$ cat config.mk
export PLATFORM = ihp-sg13g2
export DESIGN_NAME = pipe_ctrl
export DESIGN_NICKNAME = d
export VERILOG_FILES = /design/src/rtl/pipe_ctrl_pkg.sv /design/src/rtl/mem_wait_timer.sv /design/src/rtl/pipe_ctrl.sv
export SDC_FILE = /design/constraint.sdc
export NUM_CORES = 1
export LEC_CHECK = 0
export BUFFER_PORTS_ARGS = -buffer_cell sg13g2_buf_2
export CAP_MARGIN = 0
export CORE_UTILIZATION = 56
export DETAILED_ROUTE_END_ITERATION = 8
export GPL_TIMING_DRIVEN = 1
export PLACE_DENSITY_LB_ADDON = 0.3
export SYNTH_ARGS = -nofsm -noshare
export SYNTH_HDL_FRONTEND = slang
export SYNTH_SLANG_ARGS = --single-unit
export TNS_END_PERCENT = 10
$ cat constraint.sdc
create_clock -name clk -period 1.4 [get_ports clk]
set_input_delay 0.28 -clock clk [delete_from_list [all_inputs] [get_ports clk]]
set_output_delay 0.28 -clock clk [all_outputs]
set_load 0.02 [all_outputs]
$ cat src/rtl/pipe_ctrl_pkg.sv
// Shared definitions for the pipeline sequencer: state encodings, timer width,
// and the per-stage control bundle with its canonical patterns.
package pipe_ctrl_pkg;

    localparam logic [1:0] ST_RUN      = 2'd0;
    localparam logic [1:0] ST_MEM_WAIT = 2'd1;
    localparam logic [1:0] ST_HALTED   = 2'd2;
    localparam logic [1:0] ST_STEP     = 2'd3;

    localparam int unsigned DEF_MEM_TIMEOUT = 16;
    localparam int unsigned TIMER_W         = 8;

    typedef struct packed {
        logic pc_write;
        logic if_write;
        logic ex_write;
        logic mem_write;
        logic wb_write;
        logic if_flush;
        logic id_flush;
    } ctrl_t;

    localparam ctrl_t CTRL_RUN    = ctrl_t'(7'b11111_00);
    localparam ctrl_t CTRL_REDIR  = ctrl_t'(7'b11111_10);
    // Front end held with a bubble into ID/EX; shared by load-use stall and halt.
    localparam ctrl_t CTRL_HOLD   = ctrl_t'(7'b00111_01);
    localparam ctrl_t CTRL_FREEZE = ctrl_t'(7'b00000_00);
    localparam ctrl_t CTRL_RESET  = ctrl_t'(7'b00000_11);

    function automatic ctrl_t run_ctrl(input logic stall, input logic redirect);
        if (stall)
            return CTRL_HOLD;
        else if (redirect)
            return CTRL_REDIR;
        else
            return CTRL_RUN;
    endfunction

endpackage

$ cat src/rtl/mem_wait_timer.sv
// Counts consecutive data-memory wait cycles; expired flags the cycle whose
// increment would reach LIMIT.
module mem_wait_timer
    import pipe_ctrl_pkg::*;
#(
    parameter int unsigned LIMIT = DEF_MEM_TIMEOUT
) (
    input  logic clk,
    input  logic rst_n,
    input  logic clr,
    input  logic inc,
    output logic expired
);

    logic [TIMER_W-1:0] count;

    assign expired = inc && (count == TIMER_W'(LIMIT - 1));

    always_ff @(posedge clk) begin
        if (!rst_n || clr)
            count <= '0;
        else if (inc)
            count <= count + TIMER_W'(1);
    end

endmodule

$ cat src/rtl/pipe_ctrl.sv
// Pipeline sequencer: merges hazard, memory-wait and debug requests into
// per-stage enables/flushes and counts front-end stall cycles.
module pipe_ctrl
    import pipe_ctrl_pkg::*;
#(
    parameter int unsigned MEM_TIMEOUT = DEF_MEM_TIMEOUT,
    parameter int unsigned CNT_W       = 32
) (
    input  logic             clk,
    input  logic             rst_n,
    input  logic             Stall,
    input  logic             Branch,
    input  logic             Jump,
    input  logic             dmem_req,
    input  logic             dmem_ready,
    input  logic             dbg_halt,
    input  logic             dbg_step,
    output logic             PCWrite,
    output logic             IFWrite,
    output logic             IF_flush,
    output logic             ID_flush,
    output logic             EXWrite,
    output logic             MEMWrite,
    output logic             WBWrite,
    output logic             halted,
    output logic             mem_err,
    output logic [CNT_W-1:0] perf_stall_cnt
);

    logic [1:0] state;
    logic [1:0] next_state;
    ctrl_t      ctrl;
    ctrl_t      ctrl_out;
    logic       mem_stall;
    logic       in_wait;
    logic       live;
    logic       timer_inc;
    logic       timer_clr;
    logic       timer_expired;
    logic       set_err;

    assign mem_stall = dmem_req && !dmem_ready;
    assign in_wait   = (state == ST_MEM_WAIT);
    assign live      = (state == ST_RUN) || (state == ST_STEP);
    assign timer_inc = (live && mem_stall) || (in_wait && !dmem_ready);
    assign timer_clr = in_wait && (dmem_ready || timer_expired);
    assign set_err   = in_wait && timer_expired;

    mem_wait_timer #(.LIMIT(MEM_TIMEOUT)) u_timer (
        .clk     (clk),
        .rst_n   (rst_n),
        .clr     (timer_clr),
        .inc     (timer_inc),
        .expired (timer_expired)
    );

    always_comb begin
        ctrl       = CTRL_FREEZE;
        next_state = state;
        case (state)
            ST_RUN: begin
                if (mem_stall) begin
                    next_state = ST_MEM_WAIT;
                end else if (dbg_halt) begin
                    ctrl       = CTRL_HOLD;
                    next_state = ST_HALTED;
                end else begin
                    ctrl = run_ctrl(Stall, Branch | Jump);
                end
            end
            ST_STEP: begin
                if (mem_stall) begin
                    next_state = ST_MEM_WAIT;
                end else begin
                    ctrl       = run_ctrl(Stall, Branch | Jump);
                    next_state = dbg_halt ? ST_HALTED : ST_RUN;
                end
            end
            ST_MEM_WAIT: begin
                if (!dmem_ready) begin
                    if (timer_expired)
                        next_state = ST_HALTED;
                end else if (dbg_halt) begin
                    ctrl       = CTRL_HOLD;
                    next_state = ST_HALTED;
                end else begin
                    ctrl       = run_ctrl(Stall, Branch | Jump);
                    next_state = ST_RUN;
                end
            end
            default: begin
                // HALTED: keep draining; a sticky memory error pins the halt.
                ctrl = CTRL_HOLD;
                if (!mem_err) begin
                    if (!dbg_halt)
                        next_state = ST_RUN;
                    else if (dbg_step)
                        next_state = ST_STEP;
                end
            end
        endcase
    end

    always_ff @(posedge clk) begin
        if (!rst_n) begin
            state          <= ST_RUN;
            mem_err        <= 1'b0;
            perf_stall_cnt <= '0;
        end else begin
            state <= next_state;
            if (set_err)
                mem_err <= 1'b1;
            if (!ctrl.pc_write && (state != ST_HALTED))
                perf_stall_cnt <= perf_stall_cnt + CNT_W'(1);
        end
    end

    assign ctrl_out = rst_n ? ctrl : CTRL_RESET;
    assign PCWrite  = ctrl_out.pc_write;
    assign IFWrite  = ctrl_out.if_write;
    assign EXWrite  = ctrl_out.ex_write;
    assign MEMWrite = ctrl_out.mem_write;
    assign WBWrite  = ctrl_out.wb_write;
    assign IF_flush = ctrl_out.if_flush;
    assign ID_flush = ctrl_out.id_flush;
    assign halted   = rst_n && (state == ST_HALTED);

endmodule
== After elaboration in Yosys (flattened, before gate mapping) ==
Index checks and enable logic that the tools add are counted.

* $add $sub $neg: 2
* Equality and inequality tests: 9
* Multiplexer cells: 18
* Bitwise operators: 1
* Reductions and logical operators: 17

{| class="wikitable"
|+ Operators with widths
! kind !! number
|-
| $mux 7 || 6
|-
| $add 32x1->32 const B || 1
|-
| $pmux 7 s3 || 1
|-
| $mux 2 || 10
|-
| $add 8x1->8 const B || 1
|-
| $eq 8x4->1 const B || 1
|-
| $logic_and 1x1->1 || 8
|-
| $pmux 2 s3 || 1
|-
| $ne 5x1->1 const B || 1
|-
| $eq 2x2->1 const B || 2
|-
| $logic_or 1x1->1 || 4
|-
| $ne 4x1->1 const B || 1
|-
| $reduce_and 4->1 || 1
|-
| $logic_not 1->1 || 3
|-
| $ne 3x2->1 const B || 1
|-
| $ne 3x3->1 const B || 1
|-
| $eq 2x1->1 const B || 1
|-
| $logic_not 2->1 || 1
|-
| $ne 2x2->1 const B || 1
|-
| $or 1x1->1 || 1
|}

* Bits in registers: 43
* Input port bits: 9
* Output and inout port bits: 41
* Logic and storage cells: 51

== Longest topological paths before layout ==
Gate-level depths: netlist of the first run.

* Depth in word-level cells: 8
* Depth in mapped cells: 7
* Gate-level depth less buffers: 5

== Hierarchy ==
From an unflattened synthesis of the first run, not the netlist that was laid out.

* Cells, all modules: 280
* Area total of the unflattened synthesis: 4427.1 sq um

{| class="wikitable"
|+ Modules (own cells, without submodules)
! module !! times used !! cells an instance !! area an instance (sq um) !! sequential area each (sq um)
|-
| pipe_ctrl || 1 || 239 || 3686.8 || 1714.6
|-
| mem_wait_timer || 1 || 41 || 740.3 || 391.9
|}

== Least setup slack after synthesis of the first run ==
No wires, ideal clock.

* Kind: input to output
* Start point: input port dmem_ready
* End point: output port PCWrite
* Arrival: 1.064 ns
* Required time: 1.120 ns
* Setup slack: 0.056 ns
* Cell stages on the path: 7
* Path buffers: 3
* Path through: buf_8 inv_1 buf_1 a221oi_1 o21ai_1 nor2_1 buf_1

* Longest elaborated chain between the ends: 5
* Elaborated cells on any way between the ends: 7
* Classes of those cells: 5 x mux; 2 x reduce/logical

{| class="wikitable"
|+ Ends and longest elaborated chain
! element !! line !! text
|-
| start: declaration || pipe_ctrl.sv:15 || <nowiki>input logic dmem_ready,</nowiki>
|-
| $logic_not 1->1 || -- ||
|-
| $logic_and 1x1->1 || pipe_ctrl.sv:42 || <nowiki>assign mem_stall = dmem_req && !dmem_ready;</nowiki>
|-
| $mux 7 (on tied branches) || pipe_ctrl.sv:72, pipe_ctrl.sv:62 ||
|-
| $pmux 7 s3 * || pipe_ctrl.sv:60 || <nowiki>case (state)</nowiki>
|-
| $mux 7 * || pipe_ctrl.sv:118 || <nowiki>assign ctrl_out = rst_n ? ctrl : CTRL_RESET;</nowiki>
|-
| end: declaration || pipe_ctrl.sv:18 || <nowiki>output logic PCWrite,</nowiki>
|}

Mark *: on every way between the ends. The rest lies on a longest branch, timed or not.

== Worst setup path after layout of the first run ==
* Start point: register perf_stall_cnt[13]
* End point: register perf_stall_cnt[26]

* Longest elaborated chain between the ends: 1

{| class="wikitable"
|+ Ends and longest elaborated chain
! element !! line !! text
|-
| start: declaration || pipe_ctrl.sv:27 || <nowiki>output logic [CNT_W-1:0] perf_stall_cnt</nowiki>
|-
| start signal: assignment || pipe_ctrl.sv:114 || <nowiki>perf_stall_cnt <= perf_stall_cnt + CNT_W'(1);</nowiki>
|-
| $add 32x1->32 || pipe_ctrl.sv:114 ||
|}

Every way passes these cells.
A chain may end at the register's enable or synchronous reset.

==> metrics.csv, run 1 <==
metric;value;unit
drt initial violations;110;
Pwr per Cell Area;444;mW/mm²
first-pass GRT wire length;12.7;mm
die area;0.0151;mm²
number of different library cells in the post-synthesis netlist;29;
synthesis warning total;1;
vias in the first global route;2110;
post-synth top area share;0.486;
crit path DAT;1.43;ns
#FFs+latches synth;43;
DRT Pass-1 Iters;4;
cts hold-fix bufs;0;
HPWL Detailed;6.06;mm
maximum VDD drop;5040;µV
CTS Buf Count;9;
drt via density;5.51;
most used cell, CP;nand4_1;
Floorplan Core Area;0.00726;mm²
Synth area leader;dfrbpq_1;
max-slew violations;0;
most frequent cells in the layout;53 x buf_2, 43 x tiehi, 36 x dfrbpq_1;
IO buf count;49;
worst slew pin tran;0.269;ns
row count;22;
fin nets;406;
# IOs;50;
antenna diode count;0;
fmax;752;MHz
status;complete, no violations;
reg-to-reg startpoint;perf_stall_cnt[13];
Layout Cells excl Fill;400;
CP max FO;7;
chip width;123;µm
Gate Count Post-Synth;270;
worst-case clock buffer depth;2;
Hold Path Class;in -> reg;
Overflow after GRT;0;
Buf+Inv Stages, Crit Path;3;
Crit path max-delay family;simple AND/OR/NAND/NOR gates;
crit path time final;1.33;ns
Simple-Gate Fraction of Synth Area;0.273;
worst-case clock skew;0.00462;ns
Final Cycle Share;0.950;
Worst-Skew Late Latency;0.23;ns
hold path startpoint;rst_n;
# DRC;0;
Slowest Stage Delay on Critical Path;0.22;ns
compound-cell area share of the yosys netlist;0.117;
detailed-route wire length per cell;19.9;µm
fillcell total;325;
pre-CTS setup slack;-0.0502;ns
max-fanout violation count;0;
post-route worst setup slack;0.0697;ns
endpoints failing setup;0;
post-synthesis sequential area ratio;0.486;
gr usage total;0.0713;
final hold vios;0;
die height;123;µm
clk sinks;43;
Layout area overhead;25.5;%
most common cell after layout, fill and taps aside;buf_2;
vias;2205;
H-tree depth;3;
predominant post-synthesis flop cell;dfrbpq_1;
placed cell count;380;
Synth Cell Area;0.00433;mm²
max_cap viols;0;
critical path capture point type;flop;
share of cells above drive strength 1;0.205;
CTS root buf;buf_4;
Starting Density;0.597;
Worst setup startpoint;perf_stall_cnt[13];
# Taps;0;
leakage;143;nW
clk slew on worst S/H paths;0.05;ns
synth top area cells;dfrbpq_1 49%, o21ai_1 5.9%, nor2_1 5.7%;
Routed WL;7.96;mm
XOR/XNOR share of the synthesized area;0.0703;
CP max stage cell;dfrbpq_2;
Crit Path Class;reg -> reg;
CTS tree;done;
largest family of logic cells by synthesized area;simple AND/OR/NAND/NOR gates;
Placer Congestion;0.543;
Crit path required time;1.50;ns
antenna violations before repair;0;
Critical Path Source Type;flop;
largest net degree at the start of global routing;9;
Mean Syn Cell Area;16.1;µm²
Routed Antenna Nets;0;
Slew HR;0.893;
mux cell area share after synthesis;0;
CP cell instances;nand4_1, buf_2, nor4_2, nand4_1, buf_4, buf_1, or3_2, a21oi_1;
state kept, by name, summed over array words and instances, names as in the netlist:
signal,cells
perf_stall_cnt,32
mem_err,1
state,2
u_timer.count,8
routing by layer:
metal,global-route usage,wire length (µm),vias up
Metal5,0,0,-
Metal3,0.0960,3050,53
Metal4,0.00183,278,0
Metal1,-,-,1194
Metal2,0.201,4630,958
worst paths after layout:
kind	depth (start not counted)	to	slack, ns
setup reg to reg	8	perf_stall_cnt[26]	0.07
hold reg to reg	2	mem_err	0.32
setup / recovery	8	perf_stall_cnt[26]	0.07
hold / removal	2	state[1]	0.26
cell type report:
| cell class | count | area [µm²] | share of cell area |
|---|---|---|---|
| clock buffer | 9 | 131 | 0.0240 |
| inverter | 12 | 65.3 | 0.0120 |
| clock inverter | 5 | 27.2 | 0.00500 |
| tie | 43 | 312 | 0.0574 |
| sequential | 43 | 2120 | 0.390 |
| multi-input combinational | 198 | 2020 | 0.372 |
| timing repair buffer | 90 | 764 | 0.140 |
per-stage QoR:
step | util | cell area, µm² | hold slack [ns] | total power [mW] | TNS (ns)
4_1_cts | 0.739 | 5370 | 0.251 | 2.43 | 0
2_1_floorplan | - | 4640 | 0.308 | 1.84 | 0
5_1_grt | 0.749 | 5440 | 0.246 | 2.49 | -0.116
3_3_place_gp | 0.715 | 5190 | 0.309 | 1.90 | 0
3_5_place_dp | 0.715 | 5190 | 0.308 | 1.90 | -0.116
6_report | 0.749 | 5440 | 0.256 | 2.41 | 0
kinds of logic after synthesis:
logic type	count (synthesis)
AO/OA/AOI/OAI	55
AND/OR/NAND/NOR	122
other	1
flip-flops	43
buffers and inverters	28
XOR/XNOR	21
worst reg2reg max path: stages, from the launching register on:
cell and delay [ns]:
dfrbpq_2 0.22, nand4_1 0.11, buf_2 0.11, nor4_2 0.17
nand4_1 0.16, buf_4 0.13, buf_1 0.07, or3_2 0.16
a21oi_1 0.07
power by group:
group          switching, mW  total, mW  internal (mW)
Combinational          0.116      0.182         0.0658
Sequential            0.0182       1.71           1.69
Clock                  0.278      0.525          0.247
cells in the mapped netlist (4+ instances only):
library cell,count
a21oi_1,25
and2_1,7
and3_1,4
buf_1,11
dfrbpq_1,43
inv_1,12
nand2_1,15
nand3_1,9
nand4_1,20
nor2_1,34
o21ai_1,28
or3_1,13
or3_2,5
xnor2_1,6
xor2_1,15
what timing repair did:
action                                  CTS  global route
cloned                                    0             0
setup buffers                             2             4
gates resized for setup                   0            13
pin swaps                                 2             7
endpoints found under the setup margin    2            21
Note: power is estimated with default switching activity, not from simulation.
==> inputs of run 2 (changes only) <==
--- a/config.mk
+++ b/config.mk
@@ -10,7 +10,7 @@
 export CORE_UTILIZATION = 56
 export DETAILED_ROUTE_END_ITERATION = 8
 export GPL_TIMING_DRIVEN = 1
-export PLACE_DENSITY_LB_ADDON = 0.3
+export PLACE_DENSITY = 0.82
 export SYNTH_ARGS = -nofsm -noshare
 export SYNTH_HDL_FRONTEND = slang
 export SYNTH_SLANG_ARGS = --single-unit
==> run 2 against run 1 <==
  * Total power up 0.69%
  * Clock skew up 0.00052 ns
  * Fmax down 0.39%
  * Largest power group unchanged
  * Utilization up 0.80 points
  * Clock power up 1%
  * Via count up 2.7%
  * Combinational power up 8%
  * Setup slack worse by 0.0052 ns
  * Global-route usage up 0.55 points
  * Register-to-register slack better by 0.02 ns
  * First-iteration DRC count up 24%
==> metrics.csv, run 2 (synthesized netlist as in run 1, its figures left out) <==
metric;value;unit
Layout Cells excl Fill;410;
Slew HR;0.905;
CTS Buf Count;9;
most common cell after layout, fill and taps aside;buf_2;
most frequent cells in the layout;60 x buf_2, 43 x tiehi, 40 x dfrbpq_1;
max-fanout violation count;0;
critical path capture point type;primary output;
drt initial violations;136;
worst hold slack;0.263;ns
fillcell total;339;
Starting Density;0.597;
antenna diode count;0;
antenna violations before repair;0;
Hold Path Class;in -> reg;
CTS root buf;buf_4;
Crit path required time;1.12;ns
worst-case clock buffer depth;2;
max_cap viols;0;
Floorplan Core Area;0.00726;mm²
max-slew violations;0;
first-pass GRT wire length;13.6;mm
crit path DAT;1.06;ns
# DRC;0;
die area;0.0151;mm²
hold path startpoint;rst_n;
IO buf count;49;
largest net degree at the start of global routing;9;
row count;22;
Pwr per Cell Area;442;mW/mm²
DRT Pass-1 Iters;4;
final hold vios;0;
vias;2265;
clk sinks;43;
Critical Path Source Type;flop;
Routed Antenna Nets;0;
Overflow after GRT;0;
leakage;135;nW
worst-case clock skew;0.00513;ns
H-tree depth;3;
Metal3 wire len;3.49;mm
reg-to-reg startpoint;state[0];
end of the worst register-to-register path;perf_stall_cnt[13];
drt via density;5.52;
hold-critical path depth;2;
Metal2 wire length;4.55;mm
crit path time final;1.34;ns
Final Cycle Share;0.954;
Most flops, register;perf_stall_cnt;
fin nets;416;
Reg2Reg Depth;8;
die height;123;µm
routed wl Metal4;197;µm
Largest regs;perf_stall_cnt (32), u_timer.count (8), state (2);
detailed-route wire length per cell;20.1;µm
CTS tree;done;
Worst Hold Path EP;state[1];
Placer Congestion;0.502;
# IOs;50;
# Taps;0;
vias in the first global route;2303;
gr usage total;0.0769;
maximum VDD drop;3050;µV
share of cells above drive strength 1;0.205;
Crit Path Class;reg -> out;
status;complete, no violations;
max FFs per register;32;
Routed WL;8.24;mm
worst slew pin tran;0.239;ns
r2r setup slk;0.09;ns
fmax;749;MHz
cts hold-fix bufs;0;
HPWL Detailed;6.37;mm
endpoints failing setup;0;
placed cell count;389;
clk slew on worst S/H paths;0.05;ns
Worst-Skew Late Latency;0.23;ns
CP max FO;4;
chip width;123;µm
Layout area overhead;26.8;%
-- run 2: changes by cell type in the layout (fill, tap and decap cells not counted), sizes merged --
cell	previous run	this run
buf	99	109
-- run 2: worst max-delay path by stage --
stage / from / end / cells after the start
after global routing: state[0] / perf_stall_cnt[10] / 7
after CTS: state[0] / IF_flush / 6
after floorplan: dmem_ready / PCWrite / 7
after global placement: Stall / perf_stall_cnt[13] / 8
after detailed placement: Stall / perf_stall_cnt[10] / 7
final: state[0] / IFWrite / 6
-- run 2: area by class of cell --
cell class | count | area [µm²] | share of cell area
multi-input cells | 198 | 2000 | 0.365
flip-flops and latches | 43 | 2110 | 0.384
clock buffers | 9 | 131 | 0.0238
inverters | 12 | 68.9 | 0.0125
tie cells | 43 | 312 | 0.0568
repair buffers | 100 | 842 | 0.153
clock inverters | 5 | 27.2 | 0.00495
-- run 2: where the power goes --
group          internal [mW]  switching, mW  total (mW)
Sequential              1.69         0.0142        1.70
Combinational         0.0703          0.126       0.196
Clock                  0.247          0.285       0.532
Total                   2.00          0.425        2.43
-- run 2: repair_timing --
| item | CTS | global route |
|---|---|---|
| setup endpoints to repair | 4 | 26 |
| setup buffers | 0 | 7 |
| cloned | 0 | 0 |
| gates resized for setup | 2 | 10 |
| pin swaps | 1 | 10 |
-- run 2: through the flow --
step	utilization	area [µm²]	worst slack, ns	TNS [ns]	power, mW
floorplan	-	4640	0.0561	0	1.84
finish	0.757	5500	0.0646	0	2.43
global placement	0.724	5260	0.00929	0	1.90
global route	0.757	5500	-0.0101	-0.0298	2.51
CTS	0.747	5430	0.0112	0	2.43
detailed placement	0.724	5260	-0.0472	-0.176	1.91
-- run 2: critical path, cell delays in order, from the launching register on --
cell      delay, ns
dfrbpq_2       0.20
buf_2          0.09
inv_2          0.05
a221oi_1       0.18
o21ai_1        0.09
nor2_1         0.10
buf_2          0.13
-- run 2: routing by layer --
metal | part of all wire | global-route usage | up-vias
Metal3 | 0.42 | 0.114 | 46
Metal1 | - | - | 1211
Metal4 | 0.024 | 0 | 0
Metal2 | 0.55 | 0.205 | 1008
Metal5 | 0 | 0 | -
==> inputs of run 3 (changes only) <==
--- a/config.mk
+++ b/config.mk
@@ -8,10 +8,12 @@
 export BUFFER_PORTS_ARGS = -buffer_cell sg13g2_buf_2
 export CAP_MARGIN = 0
 export CORE_UTILIZATION = 56
+export CTS_CLUSTER_SIZE = 5
 export DETAILED_ROUTE_END_ITERATION = 8
 export GPL_TIMING_DRIVEN = 1
-export PLACE_DENSITY = 0.82
+export PLACE_DENSITY = 0.86
 export SYNTH_ARGS = -nofsm -noshare
 export SYNTH_HDL_FRONTEND = slang
+export SYNTH_HIERARCHICAL = 1
 export SYNTH_SLANG_ARGS = --single-unit
 export TNS_END_PERCENT = 10
==> run 3 against run 2 <==
  * Cell count up 3.7%
  * Critical path type is now reg -> reg
  * Setup slack better by 0.015 ns
  * Sequential power about the same
  * Clock power hardly changed
  * Critical path depth rose by 2
  * Sequential share of layout area shrank 1.3 points
==> metrics.csv, run 3 <==
metric;value;unit
status;complete, no violations;
DRT Pass-1 Iters;4;
die area;0.0154;mm²
Synth Cell Area;0.00443;mm²
# IOs;50;
final hold vios;0;
die height;124;µm
endpoints failing setup;0;
drt initial violations;97;
Layout Cells excl Fill;425;
Overflow after GRT;0;
Crit Path Class;reg -> reg;
clk slew on worst S/H paths;0.05;ns
synth top area cells;dfrbpq_1 48%, nor2_1 6.6%, xor2_1 4.9%;
worst slew pin tran;0.200;ns
crit path DAT;1.43;ns
Final Cycle Share;0.943;
Floorplan Core Area;0.00768;mm²
# DRC;0;
fin nets;431;
Pwr per Cell Area;427;mW/mm²
Largest regs;perf_stall_cnt (32), u_timer/count (8), state (2);
drt via density;5.57;
detailed-route wire length per cell;20.7;µm
gr usage total;0.0796;
most common cell after layout, fill and taps aside;buf_2;
post-synthesis sequential area ratio;0.476;
first-pass GRT wire length;14.3;mm
HPWL Detailed;6.76;mm
Synth area leader;dfrbpq_1;
max_cap viols;0;
worst-case clock buffer depth;2;
most frequent cells in the layout;57 x buf_2, 43 x tiehi, 43 x buf_1;
Gate Count Post-Synth;280;
Worst-Skew Late Latency;0.23;ns
unrepaired setup endpoints after global routing;true;
Hold Path Class;in -> reg;
Metal2 wire length;4.96;mm
Slew HR;0.920;
worst-case clock skew;0.00503;ns
post-synth top area share;0.476;
placed cell count;404;
Most flops, register;perf_stall_cnt;
leakage;149;nW
Metal3 wire len;3.68;mm
Routed WL;8.82;mm
max FFs per register;32;
most frequent cell after synthesis;dfrbpq_1;
IO buf count;49;
CP max FO;7;
Starting Density;0.577;
fmax;758;MHz
routed wl Metal4;170;µm
row count;23;
Placer Congestion;0.547;
number of different library cells in the post-synthesis netlist;31;
CTS tree;done;
vias in the first global route;2394;
Routed Antenna Nets;0;
#FFs+latches synth;43;
critical path capture point type;flop;
share of cells above drive strength 1;0.207;
max-fanout violation count;0;
synthesis warning total;4;
CTS root buf;buf_4;
antenna diode count;0;
CTS Buf Count;9;
antenna violations before repair;0;
predominant post-synthesis flop cell;dfrbpq_1;
final core occ;0.742;
# Taps;0;
H-tree depth;3;
Crit path required time;1.51;ns
cts hold-fix bufs;0;
most frequent cells after synthesis;43 x dfrbpq_1, 40 x nor2_1, 20 x o21ai_1;
maximum VDD drop;8190;µV
Layout area overhead;28.8;%
chip width;124;µm
Critical Path Source Type;flop;
largest net degree at the start of global routing;9;
max-slew violations;0;
vias;2367;
Mean Syn Cell Area;15.8;µm²
clk sinks;43;
crit path time final;1.32;ns
==> run 3: changes by cell type after synthesis, moves of 3 or more <==
cell	previous run	this run
nor3_1	2	5
mux2_1	0	6
nand3_1	9	17
or3_2	5	0
a21oi_1	25	18
nor2_1	34	40
o21ai_1	28	20
nor2b_1	3	7
and2_1	7	10
buf_1	11	8
==> run 3: final timing paths <==
path                      start                 end  slack [ns]  cells after the start
min                    dbg_step            state[0]        0.25                      3
min reg2reg  perf_stall_cnt[13]  perf_stall_cnt[13]        0.34                      2
max reg2reg  perf_stall_cnt[19]  perf_stall_cnt[24]        0.08                      8
max          perf_stall_cnt[19]  perf_stall_cnt[24]        0.08                      8
==> run 3: routing by layer <==
| metal | GRT usage | vias up | part of all wire |
|---|---|---|---|
| Metal3 | 0.118 | 49 | 0.42 |
| Metal5 | 0 | - | 0 |
| Metal2 | 0.213 | 1075 | 0.56 |
| Metal1 | - | 1243 | - |
| Metal4 | 0 | 0 | 0.019 |
==> run 3: cell type report <==
type | instances | area [µm²]
timing repair buffer | 102 | 867
clock inverter | 5 | 27.2
tie | 43 | 312
fill | 367 | 1980
clock buffer | 9 | 131
sequential | 43 | 2120
inverter | 13 | 81.6
multi-input combinational | 210 | 2160
==> run 3: critical path, cell delays in order (launching register included) <==
cell and delay [ns]:
dfrbpq_1 0.22, nand4_1 0.13, buf_2 0.12, nor4_2 0.14
nand4_1 0.14, buf_2 0.13, buf_2 0.12, or3_1 0.14
a21oi_1 0.07
==> run 3: cells by family after synthesis <==
logic type                Yosys count  share of synthesized area
DFF                                43                      0.476
muxes                               6                     0.0246
xor gates and xnor gates           21                     0.0689
buffers and inverters              25                     0.0385
and+or+nand+nor                   140                      0.296
AOI/OAI and AO/OA                  43                     0.0926
other                               2                    0.00328
==> run 3: power by group <==
part	total (mW)	internal, mW	switching (mW)
Combinational	0.206	0.0759	0.131
Sequential	1.70	1.69	0.0121
Clock	0.529	0.247	0.282
Total	2.43	2.01	0.424
==> run 3: through the flow <==
stage	setup TNS (ns)	setup slack (ns)	hold slack, ns	total power, mW	instance area (µm²)
after CTS	0	0.00105	0.239	2.43	5580
after global placement	0	0.0118	0.314	1.90	5420
after detailed placement	-0.275	-0.0403	0.329	1.91	5420
after floorplan	0	0.00567	0.308	1.83	4740
final	0	0.0799	0.245	2.43	5700
after global routing	-0.201	-0.0393	0.236	2.52	5700
==> run 3: what timing repair did <==
action                     4_1_cts  5_1_grt
setup endpoints to repair        3       17
resized for setup                2       18
pin swaps                        2        8
gates cloned                     0        0
setup buffers                    0        7
